### config.mk
export PLATFORM = asap7
export DESIGN_NAME = bus_responder
export DESIGN_NICKNAME = d
export VERILOG_FILES = /design/src/rtl/bus_responder_pkg.sv /design/src/rtl/bus_responder_fifo.sv /design/src/rtl/bus_responder.sv
export SDC_FILE = /design/constraint.sdc
export NUM_CORES = 1
export LEC_CHECK = 0
export BUFFER_PORTS_ARGS = -buffer_cell BUFx2_ASAP7_75t_R
export CORE_MARGIN = 3
export CORE_UTILIZATION = 45
export CORNER = BC
export DETAILED_ROUTE_END_ITERATION = 10
export SLEW_MARGIN = 5
export SYNTH_ARGS = -nofsm -noshare
export SYNTH_HDL_FRONTEND = slang
export SYNTH_SLANG_ARGS = --single-unit
### constraint.sdc
# times in ps, capacitances in fF
create_clock -name clock -period 855 [get_ports clock]
set_clock_uncertainty 10 [all_clocks]
set_input_delay 171 -clock clock [delete_from_list [all_inputs] [get_ports clock]]
set_output_delay 171 -clock clock [all_outputs]
set_load 0.5 [all_outputs]
### src/rtl/bus_responder_pkg.sv
// ---------------------------------------------------------------------------
// bus_responder_pkg
// Shared constants for the bus_responder slice: register addresses, STATUS
// bit layout, DROPS saturation value and a helper that packs STATUS.
// ---------------------------------------------------------------------------
package bus_responder_pkg;

  // Register addresses (RAM occupies the top of the 8-bit space)
  localparam logic [7:0] ADDR_TXDATA = 8'h00;
  localparam logic [7:0] ADDR_STATUS = 8'h01;
  localparam logic [7:0] ADDR_TIMER  = 8'h02;
  localparam logic [7:0] ADDR_DROPS  = 8'h03;

  // STATUS layout: bit0 full, bit1 empty, bits[5:2] occupancy, bits[7:6] zero
  localparam int STATUS_FULL_BIT  = 0;
  localparam int STATUS_EMPTY_BIT = 1;
  localparam int STATUS_COUNT_LSB = 2;
  localparam int STATUS_COUNT_W   = 4;

  // DROPS counter sticks at this value instead of wrapping
  localparam logic [7:0] DROPS_MAX = 8'hFF;

  function automatic logic [7:0] pack_status(
    input logic                      full,
    input logic                      empty,
    input logic [STATUS_COUNT_W-1:0] count
  );
    logic [7:0] status;
    status                                    = '0;
    status[STATUS_FULL_BIT]                   = full;
    status[STATUS_EMPTY_BIT]                  = empty;
    status[STATUS_COUNT_LSB +: STATUS_COUNT_W] = count;
    return status;
  endfunction

endpackage

### src/rtl/bus_responder_fifo.sv
// ---------------------------------------------------------------------------
// sync_fifo
// Single-clock FIFO with no fall-through: a pushed entry becomes visible on
// the output side on the cycle after the push edge. Pointers wrap modulo
// DEPTH (power of two); occupancy is held in its own counter.
// A push while full is accepted only if a pop happens on the same edge.
//
// Ports:
//   clock      in   rising-edge clock
//   reset      in   asynchronous active-high reset (empties the FIFO)
//   push       in   write request
//   push_data  in   WIDTH-bit data to write
//   pop        in   read request (ignored while empty)
//   pop_data   out  head entry, zero while empty
//   full       out  occupancy == DEPTH
//   empty      out  occupancy == 0
//   count      out  occupancy, clog2(DEPTH)+1 bits
// ---------------------------------------------------------------------------
module sync_fifo #(
  parameter int WIDTH = 8,
  parameter int DEPTH = 4
) (
  input  logic                     clock,
  input  logic                     reset,
  input  logic                     push,
  input  logic [WIDTH-1:0]         push_data,
  input  logic                     pop,
  output logic [WIDTH-1:0]         pop_data,
  output logic                     full,
  output logic                     empty,
  output logic [$clog2(DEPTH):0]   count
);

  localparam int PW = $clog2(DEPTH);
  localparam int CW = PW + 1;

  logic [WIDTH-1:0] fifo_mem [DEPTH];
  logic [PW-1:0]    rd_ptr_reg;
  logic [PW-1:0]    wr_ptr_reg;
  logic [CW-1:0]    count_reg;
  logic             do_push;
  logic             do_pop;

  assign empty   = (count_reg == '0);
  assign full    = (count_reg == CW'(DEPTH));
  assign count   = count_reg;
  assign do_pop  = pop && !empty;
  // When full, the slot under wr_ptr is the head being popped this edge,
  // so overwriting it is safe: the popped value was read before the edge.
  assign do_push = push && (!full || do_pop);

  assign pop_data = empty ? '0 : fifo_mem[rd_ptr_reg];

  always_ff @(posedge clock or posedge reset) begin
    if (reset) begin
      rd_ptr_reg <= '0;
      wr_ptr_reg <= '0;
      count_reg  <= '0;
    end else begin
      if (do_push) wr_ptr_reg <= wr_ptr_reg + PW'(1);
      if (do_pop)  rd_ptr_reg <= rd_ptr_reg + PW'(1);
      case ({do_push, do_pop})
        2'b10:   count_reg <= count_reg + CW'(1);
        2'b01:   count_reg <= count_reg - CW'(1);
        default: count_reg <= count_reg;
      endcase
    end
  end

  // Storage carries no reset; emptiness is defined by count_reg alone.
  always_ff @(posedge clock) begin
    if (do_push) fifo_mem[wr_ptr_reg] <= push_data;
  end

endmodule

### src/rtl/bus_responder.sv
// ---------------------------------------------------------------------------
// bus_responder
// Memory-mapped CPU slave: RAM at the top of the 8-bit space, a transmit
// FIFO fed through TXDATA and drained by a ready/valid port, a read-only
// STATUS register, a saturating DROPS counter and an optional free-running
// TIMER. Reads are combinational (zero wait states).
//
// Build option: define BUS_RESPONDER_TIMER_EN to include the TIMER register
// at 0x02; without it 0x02 reads 0x00 and ignores writes.
//
// Ports:
//   clock         in   rising-edge system clock
//   reset         in   asynchronous active-high reset (RAM is not cleared)
//   address       in   CPU byte address
//   write_enable  in   CPU write strobe
//   write_data    in   CPU store data
//   read_data     out  CPU load data (combinational)
//   port_data     out  FIFO head byte, 0x00 when empty
//   port_valid    out  FIFO not empty
//   port_ready    in   consumer accepts port_data
// ---------------------------------------------------------------------------
module bus_responder
  import bus_responder_pkg::*;
#(
  parameter int RAM_BYTES  = 64,
  parameter int FIFO_DEPTH = 4
) (
  input  logic       clock,
  input  logic       reset,
  input  logic [7:0] address,
  input  logic       write_enable,
  input  logic [7:0] write_data,
  output logic [7:0] read_data,
  output logic [7:0] port_data,
  output logic       port_valid,
  input  logic       port_ready
);

  localparam int RAM_AW = (RAM_BYTES > 1) ? $clog2(RAM_BYTES) : 1;
  localparam int CNT_W  = $clog2(FIFO_DEPTH) + 1;

  // ---------------- RAM ----------------
  logic [7:0]        ram_mem [RAM_BYTES];
  logic              ram_hit;
  logic [RAM_AW-1:0] ram_index;

  assign ram_hit   = (9'(address) >= 9'(256 - RAM_BYTES));
  assign ram_index = address[RAM_AW-1:0] & RAM_AW'(RAM_BYTES - 1);

  always_ff @(posedge clock) begin
    if (write_enable && ram_hit) ram_mem[ram_index] <= write_data;
  end

  // ---------------- transmit FIFO ----------------
  logic             fifo_push;
  logic             fifo_pop;
  logic             fifo_full;
  logic             fifo_empty;
  logic [CNT_W-1:0] fifo_count;
  logic             drop;

  assign fifo_push  = write_enable && (address == ADDR_TXDATA);
  assign fifo_pop   = port_valid && port_ready;
  assign port_valid = !fifo_empty;
  assign drop       = fifo_push && fifo_full && !fifo_pop;

  sync_fifo #(
    .WIDTH (8),
    .DEPTH (FIFO_DEPTH)
  ) u_fifo (
    .clock     (clock),
    .reset     (reset),
    .push      (fifo_push),
    .push_data (write_data),
    .pop       (fifo_pop),
    .pop_data  (port_data),
    .full      (fifo_full),
    .empty     (fifo_empty),
    .count     (fifo_count)
  );

  // ---------------- DROPS ----------------
  logic [7:0] drops_reg;

  always_ff @(posedge clock or posedge reset) begin
    if (reset) begin
      drops_reg <= 8'h00;
    end else if (write_enable && (address == ADDR_DROPS)) begin
      // Clear wins over a same-edge drop
      drops_reg <= 8'h00;
    end else if (drop && (drops_reg != DROPS_MAX)) begin
      drops_reg <= drops_reg + 8'h01;
    end
  end

  // ---------------- TIMER ----------------
`ifdef BUS_RESPONDER_TIMER_EN
  logic [7:0] timer_reg;

  always_ff @(posedge clock or posedge reset) begin
    if (reset) begin
      timer_reg <= 8'h00;
    end else if (write_enable && (address == ADDR_TIMER)) begin
      timer_reg <= 8'h00;
    end else begin
      timer_reg <= timer_reg + 8'h01;
    end
  end
`endif

  // ---------------- read mux ----------------
  always_comb begin
    read_data = 8'h00;
    if (ram_hit) begin
      read_data = ram_mem[ram_index];
    end else begin
      case (address)
        ADDR_STATUS: read_data = pack_status(fifo_full, fifo_empty,
                                             STATUS_COUNT_W'(fifo_count));
        ADDR_DROPS:  read_data = drops_reg;
`ifdef BUS_RESPONDER_TIMER_EN
        ADDR_TIMER:  read_data = timer_reg;
`endif
        default:     read_data = 8'h00;
      endcase
    end
  end

endmodule
==> impl_metrics.toml, run 1 <==
[run_status]
status = "finished, final reports clean"

[global_route]
grt_max_degree = 69
grt_usage = 0.0918
grt_pass1_wl_um = 13700
grt_overflow = 0
grt_pass1_vias = 21700

[route]
num_vias = 25100
vias_per_cell = 8.70
drtPass1Iterations = 4
route.detailed.drc = 0
drt-initial-drc-count = 513
wl_per_cell_um = 3.32
ant_nets = 0
totalWireLength_um = 9580

[floorplan]
core_um2 = 813
die_area_um2 = 1200
start_util = 0.456
core.rowCount = 105
die_h_um = 34.7
num_io_pins = 37
die_x_um = 34.7

[clock_network]
cts.sinks = 559
clk_pin_slew_ps = 15
cts_buffer_depth = 3
htreeDepth = 1
cts_resized = 0
cts_setup_buffers = 0
ctsRootBufferMaster = "BUFx8"
cts_tree = "built"
clk_latency_ps = 80
holdBufCountCts = 0
cts_buffers = 30

[placed_design]
dp.cells = 2834
place_congestion = 0.608
post-dp-hpwl_um = 6020
dpl_cell_area_um2 = 365
io_buffers = 36

[sta]
whs_ps = 34.8
max_freq_ghz = 1.32
rsz0062_at_grt = "false"
post-route-min-period_ps = 755
maxSlewViolCount = 0
hold_violations = 0
worst_pin_slew_ps = 218
period_share = 0.884
maxSlewHeadroom = 0.320
setup_tns_ps = 0
setup_viol = 0

[yosys]
synth_top_area_frac = 0.428
yosysTopAreaCell = "DFFHQNx1"
syn-cell-area_um2 = 371
ys_types = 41
synth_area_per_cell_um2 = 0.135
synth_ff_type = "DFFHQNx1"
yosysSeqAreaShare = 0.443
yosys_warnings = 1
async_reset_ff_frac = 0.0268
synthCells = 2738
synth.area.top_cells = "DFFHQNx1 43%, AO21x1 11%, NOR2x1 8.5%, NAND2x1 6.4%, OA21x2 6.1%"
ys_seq_elements = 559

[power]
p_leak_uw = 0.238
finalPower_uw = 2320
powerDensity_nw_per_um2 = 6130
vdd_drop_max_uv = 2710

[critical_path]
path_max_fanout = 52
critPathKind = "input port to primary output"
end_kind = "primary output"
startpoint_type = "input port"
cp.arrival_ps = 574
critPathRequiredTime_ps = 674

[cells_and_area]
nNetsFinal = 2623
antenna_cells = 0
final_cell_area_um2 = 378
drive_gt1_frac = 0.251
largest_register_ffs = 512
synthToLayoutAreaGrowth_pct = 2.00
fin_cells = 2885

[run]
max_cap_viol_count = 0

[min_path]
hp-class = "flop to flop"
layer usage:
metal | GRT usage | wire (µm) | vias up
M5 | 0.0100 | 126 | 2
M1 | - | - | 9127
M4 | 0.0281 | 1060 | 111
M7 | 0 | 0 | -
M2 | 0.223 | 3900 | 14300
M6 | 0.000715 | 7 | 0
M3 | 0.182 | 4480 | 1512
area by class of cell:
| type | count | area [µm²] |
|---|---|---|
| fillers | 3974 | 435 |
| multi-input cells | 1864 | 184 |
| flip-flops and latches | 559 | 164 |
| clock buffers | 44 | 12.5 |
| well taps | 263 | 7.67 |
| repair buffers | 65 | 5.23 |
| inverters | 68 | 3.03 |
| clock inverters | 7 | 0.860 |
| tie cells | 15 | 0.656 |
worst max-delay path, stage by stage:
cell and delay, ps:
BUFx3 42, INVx3 64, NAND2x1 99, BUFx3 34, OA222x2 26, OA222x2 25
AOI21x1 8, OR4x1 28, AO21x1 17, BUFx2 14
per-stage QoR:
| step | util | setup WS, ps |
|---|---|---|
| finish | 0.465 | 99.6 |
| global route | 0.465 | 97.7 |
| CTS | 0.465 | 117 |
| detailed placement | 0.449 | 117 |
| global placement | 0.449 | 121 |
| floorplan | - | 304 |
synthesized netlist by cell type, types with 41 or more instances:
library cell,number
OA222x2,41
OR3x1,43
AND2x2,111
OA21x2,221
OA211x2,47
OAI22x1,64
DFFHQNx1,544
NAND2x1,273
OR2x2,43
BUFx2,206
AO21x1,446
INVx1,65
OAI21x1,41
NOR2x1,359
cell families (layout without fill, tap and decap cells):
| logic type | Yosys count | in the layout | share of synthesized area |
|---|---|---|---|
| xor gates and xnor gates | 9 | 9 | 0.00389 |
| AOI/OAI and AO/OA | 967 | 967 | 0.281 |
| other | 1 | 15 | 0.000118 |
| DFF | 559 | 559 | 0.443 |
| buffers and inverters | 314 | 184 | 0.0607 |
| and+or+nand+nor | 888 | 888 | 0.211 |
report_power, final:
group / switching (µW) / internal [µW] / leakage (µW)
logic: 164 / 201 / 0.153
clock network: 360 / 423 / 0.0130
registers: 73.5 / 1100 / 0.0723
total: 598 / 1720 / 0.238
worst paths after layout:
kind | start | endpoint | slack, ps | cells past startpoint
max reg2reg | u_fifo.count[0]$_DFFE_PP0P_ | u_fifo.fifo_mem[3][5]$_DFFE_PP_ | 593 | 6
min reg2reg | ram_mem[6][5]$_DFFE_PP_ | ram_mem[6][5]$_DFFE_PP_ | 35 | 2
max | address[0] | read_data[6] | 100 | 10
min | ram_mem[6][5]$_DFFE_PP_ | ram_mem[6][5]$_DFFE_PP_ | 35 | 2
max in group asynchronous | reset | u_fifo.rd_ptr_reg[1]$_DFFE_PP0P_ | 714 | 2
min in group asynchronous | reset | drops_reg[5]$_DFFE_PP0P_ | 99 | 2
cells in the final DEF, fill, tap and decap left out, types with 37 or more instances in the layout:
cell      synthesis  layout
AND2x2          111     111
AO21x1          446     446
BUFx2           206      38
DFFHQNx1        544     544
INVx1            65      65
NAND2x1         273     273
NOR2x1          359     359
OA211x2          47      47
OA21x2          221     221
OA222x2          41      41
OA22x2           37      37
OAI21x1          41      41
OAI22x1          64      64
OR2x2            43      43
OR3x1            43      43
Note: power is estimated with default switching activity, not from simulation.
==> run 2, diff against run 1 <==
--- a/config.mk
+++ b/config.mk
@@ -13,4 +13,6 @@
 export SLEW_MARGIN = 5
 export SYNTH_ARGS = -nofsm -noshare
 export SYNTH_HDL_FRONTEND = slang
+export SYNTH_HIERARCHICAL = 1
+export SYNTH_MINIMUM_KEEP_SIZE = 0
 export SYNTH_SLANG_ARGS = --single-unit
==> run 2 against run 1 <==
  * Die area is 1.8% higher
  * Highest routed layer is now M7
  * Critical path type unchanged
  * Cell area up 1.5%
  * Combinational power shrank 22%
  * Non-clock buffer count is 1 lower
==> impl_metrics.toml, run 2 <==
[yosys]
synth_area_per_cell_um2 = 0.132
yosysTopAreaCell = "DFFHQNx1"
ys_types = 47
async_reset_ff_frac = 0.0268
syn-cell-area_um2 = 379
synthCells = 2865
netlist_top_cells_count = "544 x DFFHQNx1, 361 x AO21x1, 358 x NAND2x1"
ys_seq_elements = 559
synth_top_area_frac = 0.418
yosys_warnings = 33
synth.most_common_cell = "DFFHQNx1"
yosysSeqAreaShare = 0.433
synth_ff_type = "DFFHQNx1"
synth.area.top_cells = "DFFHQNx1 42%, AO21x1 8.3%, NAND2x1 8.3%, NOR2x1 7.7%, OA21x2 7.4%"

[critical_path]
cp_num_buf_inv = 3
r2r_start = "u_fifo/count[0]$_DFFE_PP0P_"
r2r_setup_slack_ps = 508
critPathLaunch = "address[0]"
cpPeakStageDelay_ps = 89
crit_chain = "BUFx3, BUFx6f, NAND2x1, OA222x2, OAI21x1, AO222x2, OR4x1, AO222x2, BUFx2"
path_max_fanout = 60
critPathRequiredTime_ps = 674
crit_slowest_cell = "NAND2x1"
cp.arrival_ps = 566
r2r_cells = 10
r2r_end = "drops_reg[5]$_DFFE_PP0P_"
cp_top_family = "compound AO/OA/AOI/OAI gates"
startpoint_type = "input port"
cp_common_cell = "AO222x2"
critPathKind = "input port to primary output"
end_kind = "primary output"

[cells_and_area]
synthToLayoutAreaGrowth_pct = 1.35
nNetsFinal = 2729
final_cell_area_um2 = 384
layout_commonest_cell = "DFFHQNx1"
final_cell_mix = "544 x DFFHQNx1, 361 x AO21x1, 358 x NAND2x1"
drive_gt1_frac = 0.259
largest_register_ffs = 512
antenna_cells = 0

[min_path]
hp-class = "flop to flop"
min_path_cells = 1
holdPathEnd = "ram_mem[9][4]$_DFFE_PP_"
hold_start = "ram_mem[9][4]$_DFFE_PP_"

[clock_network]
holdBufCountCts = 0
cts_resized = 0
cts_tree = "built"
cts_buffers = 30
cts_buffer_depth = 3
clk_pin_slew_ps = 14
clk_latency_ps = 80
cts.sinks = 559
htreeDepth = 1
ctsRootBufferMaster = "BUFx8"
cts_setup_buffers = 0

[power]
vdd_drop_max_uv = 2200
p_leak_uw = 0.246
powerDensity_nw_per_um2 = 5580

[sta]
setup_tns_ps = 0
hold_violations = 0
post-route-min-period_ps = 747
maxSlewViolCount = 0
rsz0062_at_grt = "false"
max_freq_ghz = 1.34
maxSlewHeadroom = 0.160
worst_pin_slew_ps = 269
period_share = 0.874
setup_viol = 0

[placed_design]
io_buffers = 36
place_congestion = 0.618
post-dp-hpwl_um = 6230
dpl_cell_area_um2 = 372

[route]
ant_nets = 0
drtPass1Iterations = 5
vias_per_cell = 8.67
route.detailed.drc = 0
wl_per_cell_um = 3.24
drt-initial-drc-count = 544
totalWireLength_um = 9710
num_vias = 26000

[floorplan]
start_util = 0.457
num_io_pins = 37
die_x_um = 35.0
die_h_um = 35.0
die_area_um2 = 1230
core_um2 = 830
core.rowCount = 106

[run_status]
status = "finished, final reports clean"

[global_route]
grt_pass1_vias = 22100
grt_pass1_wl_um = 14000
grt_usage = 0.0907
grt_overflow = 0
grt_max_degree = 70

[run]
max_cap_viol_count = 0
-- run 2: changes by cell type in the layout (fill, tap and decap cells not counted), moves of 24 or more --
cell	delta
NAND2x1	+85
OAI22x1	-27
OR3x1	+34
INVx1	+53
OA21x2	+54
OA211x2	+27
AO21x1	-85
NOR2x1	-24
-- run 2: layout make-up --
cell class	count	area, µm²
Clock buffer	51	11.8
Clock inverter	1	0.0729
Fill cell	3990	446
Inverter	120	5.28
Multi-Input combinational cell	1919	189
Sequential cell	559	164
Tap cell	266	7.76
Tie cell	15	0.656
Timing Repair Buffer	64	5.32
-- run 2: metrics by stage --
step | utilization | setup slack, ps | hold slack [ps] | power (µW) | cells
finish | 0.463 | 108 | 28.8 | 2140 | 2995
detailed placement | 0.449 | 150 | 29.1 | 1450 | 2943
global route | 0.463 | 101 | 31.0 | 2190 | 2995
CTS | 0.463 | 149 | 29.4 | 2150 | 2995
floorplan | - | 313 | 26.7 | 1410 | 2878
global placement | 0.449 | 152 | 29.1 | 1440 | 2943
-- run 2: worst register-to-register path: stages (launching register included) --
cell	delay, ps
DFFASRHQNx1	58
AND2x2	27
NAND2x1	26
INVx1	22
INVx1	11
AND2x2	28
OR5x1	47
AO21x2	31
OR3x1	27
XOR2x2	26
AND2x2	14
-- run 2: cell families after synthesis --
group,after synthesis,share of synthesized area
compound gates,940,0.268
flops,559,0.433
simple gates,971,0.227
other cells,2,0.000231
xor+xnor,8,0.00342
buf+inv,385,0.0678
-- run 2: report_power, final --
group          switching [µW]  internal (µW)  leakage, µW
logic                     139            146        0.163
clock network             347            381       0.0115
registers                50.6           1080       0.0721
total                     536           1610        0.246
-- run 2: worst max-delay path by stage --
| stage | end | slack, ps | depth (start not counted) |
|---|---|---|---|
| finish | read_data[4] | 108 | 9 |
| global route | read_data[4] | 101 | 9 |
| CTS | read_data[4] | 149 | 10 |
| detailed placement | read_data[4] | 150 | 10 |
| global placement | read_data[4] | 152 | 10 |
| floorplan | read_data[4] | 313 | 8 |
-- run 2: metal layers --
metal	vias to the layer above	wire [µm]	track usage
M7	-	1	0
M6	4	7	0
M5	8	168	0.0114
M4	115	927	0.0204
M3	1617	4670	0.185
M2	14800	3940	0.220
M1	9419	-	-
==> run 3, diff against run 2 <==
--- a/config.mk
+++ b/config.mk
@@ -5,14 +5,17 @@
 export SDC_FILE = /design/constraint.sdc
 export NUM_CORES = 1
 export LEC_CHECK = 0
+export ABC_AREA = 1
 export BUFFER_PORTS_ARGS = -buffer_cell BUFx2_ASAP7_75t_R
 export CORE_MARGIN = 3
 export CORE_UTILIZATION = 45
 export CORNER = BC
 export DETAILED_ROUTE_END_ITERATION = 10
+export SETUP_SLACK_MARGIN = 20.0
 export SLEW_MARGIN = 5
 export SYNTH_ARGS = -nofsm -noshare
 export SYNTH_HDL_FRONTEND = slang
 export SYNTH_HIERARCHICAL = 1
 export SYNTH_MINIMUM_KEEP_SIZE = 0
 export SYNTH_SLANG_ARGS = --single-unit
+export TNS_END_PERCENT = 10
==> run 3 against run 2 <==
  * Sequential share of layout area fell by 4.0 points
  * Register-to-register slack better by 40 ps
  * Power grew 10%
  * Count of clock-buffer cells in the layout is 4 higher
  * Sequential cell count did not move
  * Worst hold slack gained 4.1 ps
  * Maximum frequency is 2.1% higher
  * Non-clock buffer count decreased by 10
  * Clock power up 15%
  * Routed wire length is 2.8% lower
  * Setup slack better by 15 ps
  * Area after synthesis up 9.2%
==> impl_metrics.toml, run 3 <==
[run_status]
status = "finished, final reports clean"

[critical_path]
r2r_cells = 8
r2r_end = "u_fifo/fifo_mem[1][2]$_DFFE_PP_"
r2r_setup_slack_ps = 548
critPathKind = "input port to primary output"
r2r_start = "u_fifo/count[2]$_DFFE_PP0P_"
startpoint_type = "input port"
critPathRequiredTime_ps = 674
path_max_fanout = 82
end_kind = "primary output"
cp.arrival_ps = 551

[min_path]
holdPathEnd = "drops_reg[7]$_DFFE_PP0P_"
hold_start = "drops_reg[7]$_DFFE_PP0P_"
hp-class = "flop to flop"
min_path_cells = 1

[cells_and_area]
filler_cell_count = 4526
final_cell_mix = "667 x NAND2x1, 583 x NOR2x1, 544 x DFFHQNx1"
nNetsFinal = 3186
largest_register_ffs = 512
drive_gt1_frac = 0.201
layout_commonest_cell = "NAND2x1"
synthToLayoutAreaGrowth_pct = 2.33
utilization = 0.467
antenna_cells = 0

[power]
vdd_drop_max_uv = 1980
p_leak_uw = 0.276
powerDensity_nw_per_um2 = 5580

[floorplan]
die_x_um = 36.3
core.rowCount = 111
start_util = 0.456
die_h_um = 36.3
core_um2 = 908
num_io_pins = 37
die_area_um2 = 1320

[yosys]
netlist_top_cells_count = "669 x NAND2x1, 584 x NOR2x1, 544 x DFFHQNx1"
async_reset_ff_frac = 0.0268
syn-cell-area_um2 = 414
synth_area_per_cell_um2 = 0.126
synth.area.top_cells = "DFFHQNx1 38%, NAND2x1 14%, NOR2x1 12%, OA21x2 7.3%, AO21x1 5.7%"
yosys_warnings = 33
yosysSeqAreaShare = 0.397
yosysTopAreaCell = "DFFHQNx1"
synthCells = 3295
synth_ff_type = "DFFHQNx1"
ys_types = 32
synth.most_common_cell = "NAND2x1"
synth_top_area_frac = 0.383
ys_seq_elements = 559

[clock_network]
cts_buffers = 34
cts.sinks = 559
clk_pin_slew_ps = 13
cts_setup_buffers = 0
cts_buffer_depth = 3
htreeDepth = 2
holdBufCountCts = 0
ctsRootBufferMaster = "BUFx8"
cts_tree = "built"
cts_resized = 0
clk_latency_ps = 73

[sta]
maxSlewHeadroom = 0.186
setup_viol = 0
rsz0062_at_grt = "false"
worst_pin_slew_ps = 261
worst_slack_ps = 123
hold_violations = 0
period_share = 0.856
max_freq_ghz = 1.37
post-route-min-period_ps = 732
maxSlewViolCount = 0
setup_tns_ps = 0

[placed_design]
pre_cts_ws_ps = 174
io_buffers = 36
place_congestion = 0.580
post-dp-hpwl_um = 6030

[global_route]
grt_usage = 0.0835
grt_pass1_wl_um = 13900
grt_overflow = 0
grt_pass1_vias = 23300
grt_max_degree = 83

[route]
num_vias = 26400
totalWireLength_um = 9440
drt-initial-drc-count = 480
wl_per_cell_um = 2.72
route.detailed.drc = 0
vias_per_cell = 7.61
drtPass1Iterations = 6
ant_nets = 0

[run]
max_cap_viol_count = 0
run 3: kinds of logic after synthesis:
logic type | synth area share
and+or+nand+nor | 0.350
xor gates and xnor gates | 0.00465
DFF | 0.397
AOI/OAI and AO/OA | 0.186
buffers and inverters | 0.0619
other | 0.000211
run 3: layer usage:
metal	vias to the layer above	wire length, µm	global-route usage
M7	-	0	0
M4	93	618	0.0121
M5	0	157	0.0110
M1	10200	-	-
M6	0	0	0
M3	1192	4550	0.171
M2	14900	4110	0.209
run 3: metrics by stage:
| step | area (µm²) | hold slack (ps) | cells | total power, µW |
|---|---|---|---|---|
| global placement | 409 | 33.0 | 3408 | 1560 |
| CTS | 424 | 33.1 | 3469 | 2370 |
| detailed placement | 409 | 32.9 | 3408 | 1560 |
| global route | 424 | 33.9 | 3469 | 2420 |
| floorplan | 415 | 30.4 | 3308 | 1490 |
| finish | 424 | 33.0 | 3469 | 2360 |
run 3: cell type report:
cell class                      instances  area [µm²]  share of cell area
Inverter                              146        6.63              0.0157
Clock buffer                           55        14.2              0.0335
Clock inverter                          6       0.831             0.00196
Sequential cell                       559         164               0.388
Tap cell                              278        8.11              0.0191
Timing Repair Buffer                   54        4.77              0.0113
Multi-Input combinational cell       2356         224               0.529
Tie cell                               15       0.656             0.00155
run 3: power breakdown:
group | switching [µW] | leakage, µW | internal (µW)
logic | 209 | 0.188 | 180
registers | 55.0 | 0.0737 | 1080
clock network | 373 | 0.0145 | 468
total | 637 | 0.276 | 1730
run 3: worst max-delay path, stage by stage:
cell and delay (ps):
BUFx8 23, INVx5 76, NOR2x1 63, AND3x1 56, NAND2x1 28, NAND2x1 12
BUFx2 16
run 3: worst max path at each step:
stage	slack, ps	start	cells after the start	to
final	123	address[0]	7	read_data[7]
after global routing	122	address[0]	7	read_data[7]
after CTS	176	address[0]	7	read_data[7]
after detailed placement	174	address[0]	7	read_data[7]
after global placement	182	address[0]	7	read_data[7]
after floorplan	348	address[0]	12	read_data[3]
